--- config.mk ---
export PLATFORM = asap7
export DESIGN_NAME = fetch_ctrl_flat
export DESIGN_NICKNAME = d
export VERILOG_FILES = /design/src/rtl/mips_pkg.sv /design/src/rtl/fetch_ctrl_if.sv /design/src/rtl/fetch_pc_next.sv /design/src/rtl/fetch_ctrl.sv /design/src/flat_wrapper.sv
export SDC_FILE = /design/constraint.sdc
export NUM_CORES = 1
export LEC_CHECK = 0
export CAP_MARGIN = 20
export CORE_UTILIZATION = 55
export CORNER = BC
export CTS_CLUSTER_DIAMETER = 20
export CTS_CLUSTER_SIZE = 30
export DETAILED_ROUTE_END_ITERATION = 6
export DONT_BUFFER_PORTS = 1
export MAX_ROUTING_LAYER = M5
export PLACE_DENSITY = 0.84
export SYNTH_ARGS = -nofsm -noshare
export SYNTH_HDL_FRONTEND = slang
export SYNTH_HIERARCHICAL = 1
export SYNTH_MINIMUM_KEEP_SIZE = 0
export SYNTH_SLANG_ARGS = --single-unit
--- constraint.sdc ---
# times in ps, capacitances in fF
create_clock -name clk -period 386 [get_ports clk]
set_clock_uncertainty 10 [all_clocks]
set_input_delay 57.9 -clock clk [delete_from_list [all_inputs] [get_ports clk]]
set_output_delay 57.9 -clock clk [all_outputs]
set_load 3 [all_outputs]
--- src/rtl/mips_pkg.sv ---
// Shared types and constants for the MIPS fetch stage.
// Holds the fetch FSM encoding and the default fetch words.
package mips_pkg;

    typedef enum logic [1:0] {
        FC_BOOT,
        FC_RUN,
        FC_HALT
    } fc_state_t;

    localparam logic [31:0] HALT_WORD_DEFAULT = 32'hFFFF_FFFF;
    localparam logic [31:0] RESET_PC_DEFAULT  = 32'h0000_0000;
    localparam logic [31:0] NOP_WORD          = 32'h0000_0000;

    function automatic logic [31:0] word_align(input logic [31:0] a);
        return {a[31:2], 2'b00};
    endfunction

endpackage

--- src/rtl/fetch_ctrl_if.sv ---
// Loader, instruction-memory and decode-side signals of fetch_ctrl.
// slave is the controller's view, master the environment's view.
interface fetch_ctrl_if #(
    parameter int AW = 5
);
    logic          load_valid;
    logic          load_ready;
    logic [AW-1:0] load_addr;
    logic [31:0]   load_data;
    logic          load_done;
    logic          stall;
    logic          redirect_valid;
    logic [31:0]   redirect_target;
    logic          imem_we;
    logic [AW-1:0] imem_waddr;
    logic [31:0]   imem_wdata;
    logic [AW-1:0] imem_raddr;
    logic [31:0]   imem_rdata;
    logic [31:0]   pc;
    logic [31:0]   instr;
    logic [31:0]   instr_pc;
    logic          instr_valid;
    logic          halted;

    modport slave (
        input  load_valid, load_addr, load_data, load_done,
        input  stall, redirect_valid, redirect_target, imem_rdata,
        output load_ready, imem_we, imem_waddr, imem_wdata,
        output imem_raddr, pc, instr, instr_pc, instr_valid, halted
    );

    modport master (
        output load_valid, load_addr, load_data, load_done,
        output stall, redirect_valid, redirect_target, imem_rdata,
        input  load_ready, imem_we, imem_waddr, imem_wdata,
        input  imem_raddr, pc, instr, instr_pc, instr_valid, halted
    );

endinterface

--- src/rtl/fetch_pc_next.sv ---
// Next-PC mux: a redirect wins over hold, hold wins over +4.
// Redirect targets are forced onto a word boundary.
module fetch_pc_next
    import mips_pkg::*;
(
    input  logic [31:0] pc_i,
    input  logic        redirect_i,
    input  logic [31:0] target_i,
    input  logic        hold_i,
    output logic [31:0] pc_next_o
);

    // Select the next fetch address.
    always_comb begin
        pc_next_o = pc_i + 32'd4;
        if (redirect_i) begin
            pc_next_o = word_align(target_i);
        end else if (hold_i) begin
            pc_next_o = pc_i;
        end
    end

endmodule

--- src/rtl/fetch_ctrl.sv ---
// Fetch-stage controller: boot loading, PC sequencing, stall,
// redirect and halt handling in front of the decode stage.
module fetch_ctrl
    import mips_pkg::*;
#(
    parameter int          IMEM_DEPTH = 32,
    parameter logic [31:0] RESET_PC   = RESET_PC_DEFAULT,
    parameter logic [31:0] HALT_WORD  = HALT_WORD_DEFAULT
) (
    input logic          clk,
    input logic          reset,
    fetch_ctrl_if.slave  bus
);

    localparam int AW = $clog2(IMEM_DEPTH);

    fc_state_t   state_q, state_d;
    logic [31:0] pc_q, pc_d;
    logic [31:0] instr_q, instr_d;
    logic [31:0] instr_pc_q, instr_pc_d;
    logic        valid_q, valid_d;
    logic        redir;
    logic        adv;
    logic        we;
    logic        is_halt;

    assign is_halt = (bus.imem_rdata == HALT_WORD);

    fetch_pc_next u_pc_next (
        .pc_i      (pc_q),
        .redirect_i(redir),
        .target_i  (bus.redirect_target),
        .hold_i    (!adv),
        .pc_next_o (pc_d)
    );

    // Next state and fetch-register updates; a redirect beats stall.
    always_comb begin
        state_d    = state_q;
        instr_d    = instr_q;
        instr_pc_d = instr_pc_q;
        valid_d    = valid_q;
        redir      = 1'b0;
        adv        = 1'b0;
        we         = 1'b0;
        unique case (state_q)
            FC_BOOT: begin
                we      = bus.load_valid;
                valid_d = 1'b0;
                if (bus.load_done) begin
                    state_d = FC_RUN;
                end
            end
            FC_RUN: begin
                if (bus.redirect_valid) begin
                    redir   = 1'b1;
                    valid_d = 1'b0;
                    instr_d = NOP_WORD;
                end else if (!bus.stall) begin
                    instr_d    = bus.imem_rdata;
                    instr_pc_d = pc_q;
                    valid_d    = 1'b1;
                    if (is_halt) begin
                        state_d = FC_HALT;
                    end else begin
                        adv = 1'b1;
                    end
                end
            end
            FC_HALT: begin
                if (bus.redirect_valid) begin
                    redir   = 1'b1;
                    state_d = FC_RUN;
                    valid_d = 1'b0;
                    instr_d = NOP_WORD;
                end else if (!bus.stall) begin
                    valid_d = 1'b0;
                end
            end
            default: begin
                state_d = FC_BOOT;
            end
        endcase
    end

    // State and fetch registers, cleared asynchronously by reset.
    always_ff @(posedge clk or posedge reset) begin
        if (reset) begin
            state_q    <= FC_BOOT;
            pc_q       <= RESET_PC;
            instr_q    <= NOP_WORD;
            instr_pc_q <= 32'h0;
            valid_q    <= 1'b0;
        end else begin
            state_q    <= state_d;
            pc_q       <= pc_d;
            instr_q    <= instr_d;
            instr_pc_q <= instr_pc_d;
            valid_q    <= valid_d;
        end
    end

    assign bus.load_ready  = (state_q == FC_BOOT);
    assign bus.imem_we     = we;
    assign bus.imem_waddr  = bus.load_addr;
    assign bus.imem_wdata  = bus.load_data;
    assign bus.imem_raddr  = pc_q[AW+1:2];
    assign bus.pc          = pc_q;
    assign bus.instr       = instr_q;
    assign bus.instr_pc    = instr_pc_q;
    assign bus.instr_valid = valid_q;
    assign bus.halted      = (state_q == FC_HALT);

endmodule

--- src/flat_wrapper.sv ---
// flat-port wrapper written by rule: the top's interface ports become plain ports
module fetch_ctrl_flat import mips_pkg::*;
#(
    parameter int          IMEM_DEPTH = 32,
    parameter logic [31:0] RESET_PC   = RESET_PC_DEFAULT,
    parameter logic [31:0] HALT_WORD  = HALT_WORD_DEFAULT
)
  (clk, reset, bus_load_valid, bus_load_addr, bus_load_data, bus_load_done, bus_stall, bus_redirect_valid, bus_redirect_target, bus_imem_rdata, bus_load_ready, bus_imem_we, bus_imem_waddr, bus_imem_wdata, bus_imem_raddr, bus_pc, bus_instr, bus_instr_pc, bus_instr_valid, bus_halted);
  fetch_ctrl_if #(.AW(5)) bus_i ();
  input logic clk;
  input logic reset;
  input wire logic [$bits(bus_i.load_valid)-1:0] bus_load_valid;
  input wire logic [$bits(bus_i.load_addr)-1:0] bus_load_addr;
  input wire logic [$bits(bus_i.load_data)-1:0] bus_load_data;
  input wire logic [$bits(bus_i.load_done)-1:0] bus_load_done;
  input wire logic [$bits(bus_i.stall)-1:0] bus_stall;
  input wire logic [$bits(bus_i.redirect_valid)-1:0] bus_redirect_valid;
  input wire logic [$bits(bus_i.redirect_target)-1:0] bus_redirect_target;
  input wire logic [$bits(bus_i.imem_rdata)-1:0] bus_imem_rdata;
  output wire logic [$bits(bus_i.load_ready)-1:0] bus_load_ready;
  output wire logic [$bits(bus_i.imem_we)-1:0] bus_imem_we;
  output wire logic [$bits(bus_i.imem_waddr)-1:0] bus_imem_waddr;
  output wire logic [$bits(bus_i.imem_wdata)-1:0] bus_imem_wdata;
  output wire logic [$bits(bus_i.imem_raddr)-1:0] bus_imem_raddr;
  output wire logic [$bits(bus_i.pc)-1:0] bus_pc;
  output wire logic [$bits(bus_i.instr)-1:0] bus_instr;
  output wire logic [$bits(bus_i.instr_pc)-1:0] bus_instr_pc;
  output wire logic [$bits(bus_i.instr_valid)-1:0] bus_instr_valid;
  output wire logic [$bits(bus_i.halted)-1:0] bus_halted;
  assign bus_i.load_valid = bus_load_valid;
  assign bus_i.load_addr = bus_load_addr;
  assign bus_i.load_data = bus_load_data;
  assign bus_i.load_done = bus_load_done;
  assign bus_i.stall = bus_stall;
  assign bus_i.redirect_valid = bus_redirect_valid;
  assign bus_i.redirect_target = bus_redirect_target;
  assign bus_i.imem_rdata = bus_imem_rdata;
  assign bus_load_ready = bus_i.load_ready;
  assign bus_imem_we = bus_i.imem_we;
  assign bus_imem_waddr = bus_i.imem_waddr;
  assign bus_imem_wdata = bus_i.imem_wdata;
  assign bus_imem_raddr = bus_i.imem_raddr;
  assign bus_pc = bus_i.pc;
  assign bus_instr = bus_i.instr;
  assign bus_instr_pc = bus_i.instr_pc;
  assign bus_instr_valid = bus_i.instr_valid;
  assign bus_halted = bus_i.halted;
  fetch_ctrl #(.IMEM_DEPTH(IMEM_DEPTH), .RESET_PC(RESET_PC), .HALT_WORD(HALT_WORD)) u_core (.clk(clk), .reset(reset), .bus(bus_i));
endmodule
; ---- After elaboration in Yosys (flattened, before gate mapping)
; Cells that the tools add are included.
[classes]
add_sub_neg = 1
mul = 0
n_div = 0
order_cmp = 0
eq_ne = 10
n_shift = 0
muxes = 24
bitwise_logic = 2
n_reduce_logical = 9
[ops]
columns = cell, n
row1 = 32-bit two-way mux, 5
row2 = 32-bit case mux with 2 select lines, 1
row3 = "32-bit by 3-bit adder with 32-bit output, second input constant", 1
row4 = "32-bit equality test, second input constant", 1
row5 = 1-bit two-way mux, 11
row6 = 2-bit two-way mux, 5
row7 = 3-bit AND reduction, 3
row8 = "2-bit != test, second input constant", 4
row9 = "3-bit != test, second input constant", 2
row10 = 2-bit case mux with 3 select lines, 1
row11 = 5-bit AND reduction, 1
row12 = 2-bit nonzero test, 2
row13 = 1-bit case mux with 3 select lines, 1
row14 = 3-bit nonzero test, 1
row15 = "2-bit by 1-bit equality test with 1-bit output, second input constant", 1
row16 = "2-bit equality test, second input constant", 1
row17 = 2-bit logical NOT, 1
row18 = "2-bit by 1-bit != test with 1-bit output, second input constant", 1
row19 = 1-bit NOT, 2
row20 = 2-bit OR reduction, 1
[word_totals]
reg_bits = 99
latch_bits = 0
ram_bits = 0
rom_bits = 0
inputBits = 107
output_inout_bits = 142
word_cells = 51
memories = 0

; ---- Longest topological paths before layout
; Gate-level depths: netlist of run 1.
[logic_depth]
ltp_word = 7
ltp_mapped = 10
depth_no_buf = 8

; ---- By module
; The synthesis of run 1 kept the hierarchy.
[by_module_without_submodules]
columns = mod, n_inst, cells_each, area_each_um2, seq_area_each_um2
row1 = fetch_ctrl, 1, 464, 66.383, 37.529
row2 = fetch_pc_next, 1, 203, 22.089, 0.000

; ---- Worst setup path after synthesis of run 1
; Ideal clock, no wire load.
[synth_path]
kind = input -> register
from = input port bus_stall
to = register u_core.pc_q[28], in the netlist u_core/bus.pc[28]
setup_ps = 14.8
t_arrival_ps = 266.4
required_time_ps = 361.2
path_slack_ps = 94.7
stages = 10
n_path_buf = 3
path_cell_list = OR3x1 BUFx3 NOR2x2 BUFx4f NAND2x1 INVx1 AND3x1 BUFx3 AND5x1 AO221x2
[synth_between]
elab_chain_len = 4
[synth_lines]
columns = element, line_no
row1 = from (decl), flat_wrapper.sv:16  ; input wire logic [$bits(bus_i.stall)-1:0] bus_stall;
row2 = 1-bit two-way mux, fetch_ctrl.sv:59  ; end else if (!bus.stall) begin
row3 = 1-bit two-way mux, fetch_ctrl.sv:55  ; if (bus.redirect_valid) begin
row4 = 1-bit two-way mux, fetch_ctrl.sv:46  ; unique case (state_q)
row5 = 2-bit nonzero test (no source line), n/a
row6 = to (signal assigned), fetch_ctrl.sv:96  ; pc_q <= pc_d;
row7 = to (decl), fetch_ctrl.sv:18  ; logic [31:0] pc_q, pc_d;
; No other way between the ends.
; A chain may end at the register's enable or synchronous reset.

; ---- Final worst setup path of run 1
[layout_path]
from = register u_core.state_q[0]
to = register u_core.pc_q[24], in the netlist u_core/bus.pc[24]
[layout_between]
elab_chain_len = 4
word_cells_on_any_way = 7
classes_between = eq/ne (2) / mux (3) / reduce/logical (2)
[layout_lines]
columns = element, line_no
row1 = from (decl), fetch_ctrl.sv:17  ; fc_state_t state_q, state_d;
row2 = from (signal assigned), fetch_ctrl.sv:95  ; state_q <= state_d;
row3 = 2-bit equality test / 2-bit by 1-bit equality test with 1-bit output (equally long branches), fetch_ctrl.sv:46
row4 = 2-bit OR reduction (no source line) (*), n/a
row5 = 1-bit two-way mux (*), n/a
row6 = 32-bit two-way mux (*), fetch_pc_next.sv:16  ; if (redirect_i) begin
row7 = named net u_core.pc_d[24], fetch_ctrl.sv:18
; The timed path passes the listed nets; every way through them passes the cells marked *.

==> results of run 1 <==
==> cell families after synthesis <==
logic type             Yosys count  synth area share
buffers and inverters          244             0.166
AND/OR/NAND/NOR                199             0.235
AO/OA/AOI/OAI                  116             0.160
flip-flops                      99             0.424
XOR/XNOR                         8            0.0145
other                            1          0.000494
==> through the flow <==
| step | cells | setup slack (ps) |
|---|---|---|
| 2_1_floorplan | 765 | 94.7 |
| 3_3_place_gp | 779 | 80.9 |
| 3_5_place_dp | 779 | 72.2 |
| 4_1_cts | 800 | 71.6 |
| 5_1_grt | 805 | 62.3 |
| 6_report | 805 | 72.3 |
==> area by class of cell <==
type,instances,area [µm²],share of cell area
Clock buffer,11,1.33,0.0146
Clock inverter,5,0.423,0.00465
Inverter,158,6.95,0.0765
Multi-Input combinational cell,323,36.2,0.398
Sequential cell,99,37.5,0.413
Tap cell,92,2.68,0.0295
Tie cell,99,4.33,0.0476
Timing Repair Buffer,18,1.49,0.0163
==> power by group <==
group / internal [W] / total (W) / leakage, nW / switching (W)
Clock: 0.0000932 / 0.000229 / 1.38 / 0.000136
Combinational: 0.0000763 / 0.000221 / 27.2 / 0.000145
Sequential: 0.000346 / 0.000362 / 11.4 / 0.0000159
==> metal layers <==
layer / track usage / share of wire / vias to the layer above
M1: - / - / 2176
M2: 0.233 / 0.32 / 3304
M3: 0.206 / 0.46 / 571
M4: 0.0391 / 0.14 / 180
M5: 0.0481 / 0.084 / 0
M6: - / 0 / 0
M7: - / 0 / -
==> how the worst min path moves through the flow <==
| stage | from | to | cells past startpoint |
|---|---|---|---|
| 2_1_floorplan | u_core/bus.instr[15] | u_core/bus.instr[15] | 1 |
| 3_3_place_gp | u_core/bus.instr[10] | u_core/bus.instr[10] | 1 |
| 3_5_place_dp | u_core/bus.instr[7] | u_core/bus.instr[7] | 1 |
| 4_1_cts | bus_redirect_target[21] | u_core/bus.pc[21] | 1 |
| 5_1_grt | bus_redirect_target[14] | u_core/bus.pc[14] | 2 |
| 6_report | bus_stall | u_core/bus.instr[3] | 2 |
==> worst max-delay path, stage by stage (launching register included) <==
cell,delay [ps]
DFFASRHQNx1,76
OR3x1,39
NOR2x2,10
NAND2x1,17
INVx1,28
AND3x1,59
AND5x1,39
AO221x2,17
==> synth_stat cells (all sizes together) <==
cell type and number:
BUF 86, AND4 28, OR3 37, TIEHI 1
NOR2 4, DFFASRHQN 99, AND5 19, NOR3 1
NAND2 11, AO31 2, OA211 3, XOR2 4
XNOR2 4, AND3 12, AND2 35, OR4 3
AO22 3, OR5 33, NAND3 10, OA21 39
OAI21 32, OAI22 2, AOI21 1, AO21 15
OR2 6, AO221 11, AO211 1, INV 158
OA31 7
==> state kept, by name (all words and copies together), names as in the netlist <==
signal and flops:
u_core/bus.instr 32, u_core/bus.instr_pc 32, u_core/bus.pc 32, u_core/state_q 2, u_core/bus.instr_valid 1
==> results.yml, run 1 <==
drt:
  wl_per_cell_um: 2.39
  drtAntennaViolNets: 0
  vias: 6231
  viasPerCell: 7.74
  drc: 0
  wirelength_mm: 1.92
  wl_m3_um: 879
  dr.first_iter.drc_count: 230
  route.m4.wl_um: 266
  wl_m2_um: 616
  first_pass_iters: 4
power_and_ir_drop:
  powerDensity_nw_per_um2: 8930
  power_w: 0.000812
  leakagePower_nw: 40.0
  vdd_drop_max_v: 0.00222
sta:
  finalCritPeriodShare: 0.813
  hold_viol_final: 0
  fin_setup_tns_ps: 0
  worst_pin_slew_ps: 159
  fmax_mhz: 3190
  rsz0062_at_grt: "no"
  maxSlewHeadroom: 0.504
  whs_ps: 3.88
  slew_violations: 0
  finalSetupViolCount: 0
  period_minus_slack_ps: 314
worst_setup_path:
  r2r_cells: 7
  worstPathRequired_ps: 413
  r2r_slack_ps: 72
  worstSetupEndpoint: "u_core/bus.pc[24]"
  cp.arrival_ps: 341
  cp-startpoint: "u_core/state_q[0]"
  reg2reg_from: "u_core/state_q[0]"
  critical_path_class: "flop to flop"
  critPathLaunchType: "flop"
  critical_path.max_fanout: 14
  crit_path_end_kind: "flop"
  reg2reg_to: "u_core/bus.pc[24]"
min_path:
  hp-class: "input pin to flop"
global_route:
  grt_pass1_wl_mm: 2.93
  grt.overflow.total: 0
  grt_max_degree: 55
  grt_usage: 0.139
  grt_pass1_vias: 5733
cells_and_area:
  fillers: 794
  final_core_util: 0.580
  fin_nets: 815
  final_cell_mix: "155 x INVx1, 99 x DFFASRHQNx1, 99 x TIEHIx1, 39 x OA21x2, 36 x OR3x1"
  final_area_um2: 91.0
  drive_gt1_frac: 0.222
  diodes: 0
  final_common_cell: "INVx1"
  area_growth_pct: 2.82
clock_network:
  ctsResizeCount: 0
  cts_buffers: 9
  cts.sinks: 99
  clock_latency_ps: 50
  cts_tree: "done"
  hold_buffers: 5
  path_clk_slew_ps: 25
  cts_setup_buffers: 0
  cts_root_buf: "BUFx4"
  h-tree-depth: 3
  clk_path_buf_depth: 2
yosys:
  yosys.area.top_type: "DFFASRHQNx1"
  syn_area_per_cell_um2: 0.133
  yosys-top-cells-area: "DFFASRHQNx1 42%, INVx1 7.7%, BUFx2 5.3%"
  synth.top_cell.area_share: 0.424
  yosys.cell_types.count: 42
  yosysSeqAreaShare: 0.424
  ys_ff_latch: 99
  syn-instance-count: 667
  synth_warnings: 34
  syn_area_um2: 88.5
floorplanning:
  dieArea_um2: 216
  ios: 249
  initial_core_util: 0.564
  dieWidth_um: 14.7
  core.rowCount: 46
  coreArea_um2: 157
  die_height_um: 14.7
job:
  max-cap-violations: 0
place:
  hpwl_mm: 1.39
  dpl_cell_area_um2: 88.5
  gp_congestion: 0.650
  port-buffer-count: 0
run_status:
  status: "finished clean"
No activity file was read; power rests on OpenSTA's default activity.
==> run 2, diff against run 1 <==
==> constraint.sdc (replaced) <==
# times in ps, capacitances in fF
create_clock -name clk -period 295 [get_ports clk]
set_clock_uncertainty 10 [all_clocks]
set_input_delay 44.25 -clock clk [delete_from_list [all_inputs] [get_ports clk]]
set_output_delay 44.25 -clock clk [all_outputs]
set_load 3 [all_outputs]
==> run 2 against run 1 <==
  * Register-to-register slack worse by 40 ps
  * Sequential power up 31%
  * Combinational power up 48%
  * Die area unchanged
  * Cell count up 10%
  * Global-route usage up 1.0 points
  * Largest power group unchanged
  * Critical endpoint is now u_core/bus.pc[23]
  * Worst setup slack worse by 40 ps
  * Critical path type unchanged
  * Utilization up 4.2 points
  * Clock-buffer cell count down 1
  * Maximum frequency up 19%
==> results.yml, run 2 (synthesis gave the netlist of run 1 again) <==
run_status:
  status: "finished clean"
clock_network:
  cts_setup_buffers: 0
  hold_buffers: 70
  cts_root_buf: "BUFx4"
  h-tree-depth: 3
  cts_buffers: 9
  cts.sinks: 99
  cts_tree: "done"
  ctsResizeCount: 0
  clk_path_buf_depth: 2
  path_clk_slew_ps: 23
  clock_latency_ps: 50
floorplanning:
  ios: 249
  dieWidth_um: 14.7
  dieArea_um2: 216
  die_height_um: 14.7
  coreArea_um2: 157
  core.rowCount: 46
  initial_core_util: 0.564
cells_and_area:
  fin_nets: 897
  drive_gt1_frac: 0.302
  area_growth_pct: 10.2
  fillers: 748
  final_cell_mix: "155 x INVx1, 99 x DFFASRHQNx1, 99 x TIEHIx1, 76 x BUFx2, 39 x OA21x2"
  diodes: 0
  final_common_cell: "INVx1"
  final_cells: 887
power_and_ir_drop:
  leakagePower_nw: 44.3
  vdd_drop_max_v: 0.00355
  powerDensity_nw_per_um2: 11300
worst_setup_path:
  critical_path_class: "flop to flop"
  worstPathRequired_ps: 322
  critPathLaunchType: "flop"
  critical_path.max_fanout: 9
  reg2reg_from: "u_core/state_q[1]"
  r2r_slack_ps: 32
  crit_path_end_kind: "flop"
  reg2reg_to: "u_core/bus.pc[23]"
  r2r_cells: 8
  cp-startpoint: "u_core/state_q[1]"
  cp.arrival_ps: 290
global_route:
  grt_max_degree: 66
  grt.overflow.total: 0
  grt_pass1_wl_mm: 3.15
  grt_pass1_vias: 6219
  grt_usage: 0.149
sta:
  maxSlewHeadroom: 0.451
  rsz0062_at_grt: "no"
  finalCritPeriodShare: 0.892
  whs_ps: 0.784
  fmax_mhz: 3800
  worst_pin_slew_ps: 176
  period_minus_slack_ps: 263
  fin_setup_tns_ps: 0
  slew_violations: 0
  finalSetupViolCount: 0
  hold_viol_final: 0
drt:
  dr.first_iter.drc_count: 185
  drc: 0
  drtAntennaViolNets: 0
  wirelength_mm: 2.05
  wl_per_cell_um: 2.31
  first_pass_iters: 4
  viasPerCell: 7.51
  vias: 6659
place:
  port-buffer-count: 0
  gp_congestion: 0.665
  dp_cells: 795
  hpwl_mm: 1.45
min_path:
  hp-class: "input pin to async pin"
job:
  max-cap-violations: 0
[run 2: area by class of cell]
cell class                 instances  area (µm²)  share of cell area
inverter                         158        6.95              0.0713
timing repair buffer             100        7.87              0.0807
sequential                        99        37.5               0.385
tie                               99        4.33              0.0444
multi-input combinational        323        36.2               0.372
clock buffer                      10        1.15              0.0118
clock inverter                     6       0.758             0.00778
tap                               92        2.68              0.0275
[run 2: per-layer routing]
layer | track usage | wire length, µm | up-vias
M1 | - | - | 2340
M2 | 0.251 | 641 | 3466
M3 | 0.226 | 957 | 650
M4 | 0.0329 | 276 | 203
M5 | 0.0531 | 169 | 0
M6 | - | 0 | 0
M7 | - | 0 | -
[run 2: metrics by stage]
step                utilization  instance area (µm²)  power, W  worst slack (ps)
CTS                       0.619                 97.1   0.00109              34.1
finish                    0.621                 97.5   0.00110              31.9
global route              0.621                 97.5   0.00113              26.1
global placement          0.574                 90.1  0.000776              28.0
detailed placement        0.574                 90.1  0.000781              24.9
floorplan                     -                 92.8  0.000781              9.81
[run 2: worst max-delay path by stage]
stage / to / cells after the start / slack [ps]
floorplan: u_core/bus.pc[28] / 10 / 10
global placement: u_core/bus.pc[27] / 9 / 28
detailed placement: u_core/bus.pc[27] / 9 / 25
CTS: u_core/bus.pc[23] / 8 / 34
global route: u_core/bus.pc[23] / 8 / 26
finish: u_core/bus.pc[23] / 8 / 32
[run 2: critical path: stages, from the launching register on]
cell and delay (ps):
DFFASRHQNx1 63, INVx2 17, NOR2x2 11, NAND2x1 10, INVx1 17, BUFx3 19, AND4x1 44, AND5x1 36
OA31x2 20
[run 2: report_power, final]
group	switching, W	internal [W]	leakage [nW]	total, W
combinational	0.000204	0.000123	31.6	0.000327
sequential	0.0000209	0.000453	11.4	0.000474
clock	0.000186	0.000111	1.33	0.000297
==> run 3, diff against run 2 <==
--- a/config.mk
+++ b/config.mk
@@ -5,7 +5,6 @@
 export SDC_FILE = /design/constraint.sdc
 export NUM_CORES = 1
 export LEC_CHECK = 0
-export CAP_MARGIN = 20
 export CORE_UTILIZATION = 55
 export CORNER = BC
 export CTS_CLUSTER_DIAMETER = 20
@@ -16,6 +15,4 @@
 export PLACE_DENSITY = 0.84
 export SYNTH_ARGS = -nofsm -noshare
 export SYNTH_HDL_FRONTEND = slang
-export SYNTH_HIERARCHICAL = 1
-export SYNTH_MINIMUM_KEEP_SIZE = 0
 export SYNTH_SLANG_ARGS = --single-unit
==> run 3 against run 2 <==
  * Final area is 13% lower
  * Global-route usage is 0.27 points lower
  * Routed wire length is 13% lower
  * Sequential power is 1% lower
  * Largest cell class unchanged
  * Largest power group unchanged
==> results.yml, run 3 <==
min_path:
  hp-class: "input pin to flop"
  worstHoldPathCells: 2
power_and_ir_drop:
  power_w: 0.00106
  intPower_w: 0.000689
  vdd_drop_max_v: 0.00388
  power_frac_comb: 0.264
  power_frac_clock: 0.292
  swShare: 0.347
  pwr-share-seq: 0.444
  powerDensity_nw_per_um2: 12400
  p_switching_w: 0.000366
  leakagePower_nw: 39.2
drt:
  dr.first_iter.drc_count: 134
  drtAntennaViolNets: 0
  wl_m2_um: 531
  first_pass_iters: 6
  wl_per_cell_um: 2.32
  wl_m3_um: 819
  drc: 0
  viasPerCell: 7.72
  route.m4.wl_um: 276
  wirelength_mm: 1.78
  vias: 5940
sta:
  fmax_mhz: 3680
  finalSetupViolCount: 0
  hold_viol_final: 0
  slew_violations: 0
  rsz0062_at_grt: "no"
  setup_slack_ps: 23.5
  maxSlewHeadroom: 0.530
  finalCritPeriodShare: 0.920
  period_minus_slack_ps: 272
  worst_pin_slew_ps: 150
  fin_setup_tns_ps: 0
floorplanning:
  coreArea_um2: 136
  dieArea_um2: 189
  die_height_um: 13.8
  core.rowCount: 43
  initial_core_util: 0.559
  dieWidth_um: 13.8
  ios: 249
yosys:
  yosys.cell_types.count: 29
  async_flop_share: 1.00
  synth_warnings: 1
  syn_area_um2: 76.1
  synth.most_common_cell: "INVx1"
  syn-instance-count: 571
  yosys.area.top_type: "DFFASRHQNx1"
  yosysSeqAreaShare: 0.473
  synth_common_cells: "103 x INVx1, 95 x DFFASRHQNx1, 82 x BUFx2, 62 x AO21x1, 50 x OR3x1"
  syn_area_per_cell_um2: 0.133
  ys.flop_type: "DFFASRHQNx1"
  ys_ff_latch: 95
  synth.top_cell.area_share: 0.473
  yosys-top-cells-area: "DFFASRHQNx1 47%, BUFx2 7.9%, AO21x1 7.1%"
global_route:
  grt_max_degree: 69
  grt_pass1_vias: 5397
  grt_usage: 0.147
  grt_pass1_wl_mm: 2.76
  grt.overflow.total: 0
place:
  port-buffer-count: 0
  pre_cts_ws_ps: 28.1
  hpwl_mm: 1.25
  gp_congestion: 0.639
clock_network:
  cts.sinks: 95
  h-tree-depth: 3
  cts_root_buf: "BUFx4"
  cts_setup_buffers: 0
  hold_buffers: 68
  cts_buffers: 9
  ctsResizeCount: 0
  clk_path_buf_depth: 2
  clock_latency_ps: 50
  cts_tree: "done"
  path_clk_slew_ps: 21
run_status:
  status: "finished clean"
worst_setup_path:
  crit_path_end_kind: "flop"
  critical_path_class: "flop to flop"
  cp.arrival_ps: 299
  worstPathRequired_ps: 322
  critical_path.max_fanout: 21
  r2r_cells: 6
  critPathLaunchType: "flop"
cells_and_area:
  final_cell_mix: "102 x INVx1, 95 x DFFASRHQNx1, 95 x TIEHIx1, 68 x BUFx2, 62 x AO21x1"
  area_growth_pct: 11.5
  largest_reg_flops: 32
  diodes: 0
  drive_gt1_frac: 0.271
  fin_nets: 785
  fillers: 652
  final_common_cell: "INVx1"
job:
  max-cap-violations: 0
run 3: cell count changes after synthesis, moves of 9 or more:
| cell | previous run | this run |
|---|---|---|
| INVx1 | 156 | 103 |
| OR3x1 | 36 | 50 |
| XNOR2x2 | 4 | 14 |
| OR4x1 | 2 | 15 |
| OAI21x1 | 32 | 3 |
| OR5x1 | 33 | 5 |
| NAND3x1 | 10 | 0 |
| AND4x1 | 23 | 5 |
| AND5x1 | 18 | 37 |
| AO221x2 | 9 | 0 |
| NAND2x1 | 11 | 2 |
| AO21x1 | 15 | 62 |
| AND2x2 | 34 | 19 |
| BUFx2 | 64 | 82 |
run 3: area by class of cell:
cell class,count,area (µm²),area share
Clock inverter,4,0.306,0.00361
Sequential cell,95,36.0,0.424
Multi-Input combinational cell,288,29.4,0.346
Inverter,103,4.52,0.0533
Tap cell,86,2.51,0.0296
Clock buffer,12,1.56,0.0184
Timing Repair Buffer,82,6.24,0.0736
Tie cell,99,4.33,0.0510
run 3: logic make-up (layout without fill, tap and decap cells):
kind of cell	after synthesis	count (layout)	share of synthesized area
compound gates	122	122	0.159
buf+inv	186	201	0.140
simple gates	150	150	0.192
other cells	2	99	0.00115
xor+xnor	16	16	0.0341
flops	95	95	0.473
run 3: final timing paths:
check                                         from  slack [ps]                       to
max in group asynchronous                    reset         182  u_core.bus.instr_pc[31]
hold reg to reg                  u_core.bus.pc[11]          37        u_core.bus.pc[11]
setup / recovery                 u_core.state_q[0]          23        u_core.bus.pc[21]
min in group asynchronous                    reset           9   u_core.bus.instr_pc[4]
hold / removal             bus_redirect_target[14]           2        u_core.bus.pc[14]
setup reg to reg                 u_core.state_q[0]          23        u_core.bus.pc[21]
run 3: stage by stage:
stage,hold WS (ps),utilization,cells,instance area (µm²)
2_1_floorplan,32.4,-,668,80.3
3_5_place_dp,35.4,0.573,685,78.0
3_3_place_gp,35.0,0.573,685,78.0
6_report,2.47,0.624,769,84.8
5_1_grt,0.00529,0.624,769,84.8
4_1_cts,1.40,0.624,769,84.8
run 3: power groups by stage:
stage / Sequential (W) / Combinational, W / Clock [W]
after floorplan: 0.000478 / 0.000260 / 0
after detailed placement: 0.000479 / 0.000256 / 0
final: 0.000469 / 0.000279 / 0.000308
after CTS: 0.000468 / 0.000278 / 0.000310
after global routing: 0.000471 / 0.000291 / 0.000323
after global placement: 0.000478 / 0.000253 / 0
run 3: layer usage:
metal,vias up,track usage,share of wire
M3,662,0.219,0.46
M1,2011,-,-
M2,3062,0.232,0.30
M7,-,-,0
M5,0,0.0538,0.086
M4,205,0.0520,0.15
M6,0,-,0
run 3: critical path, cell delays in order (launching register included):
cell         delay, ps
DFFASRHQNx1         61
OR3x1               30
OR2x2               37
NOR2x1              52
AND5x1              34
AO221x1             16
BUFx2               13
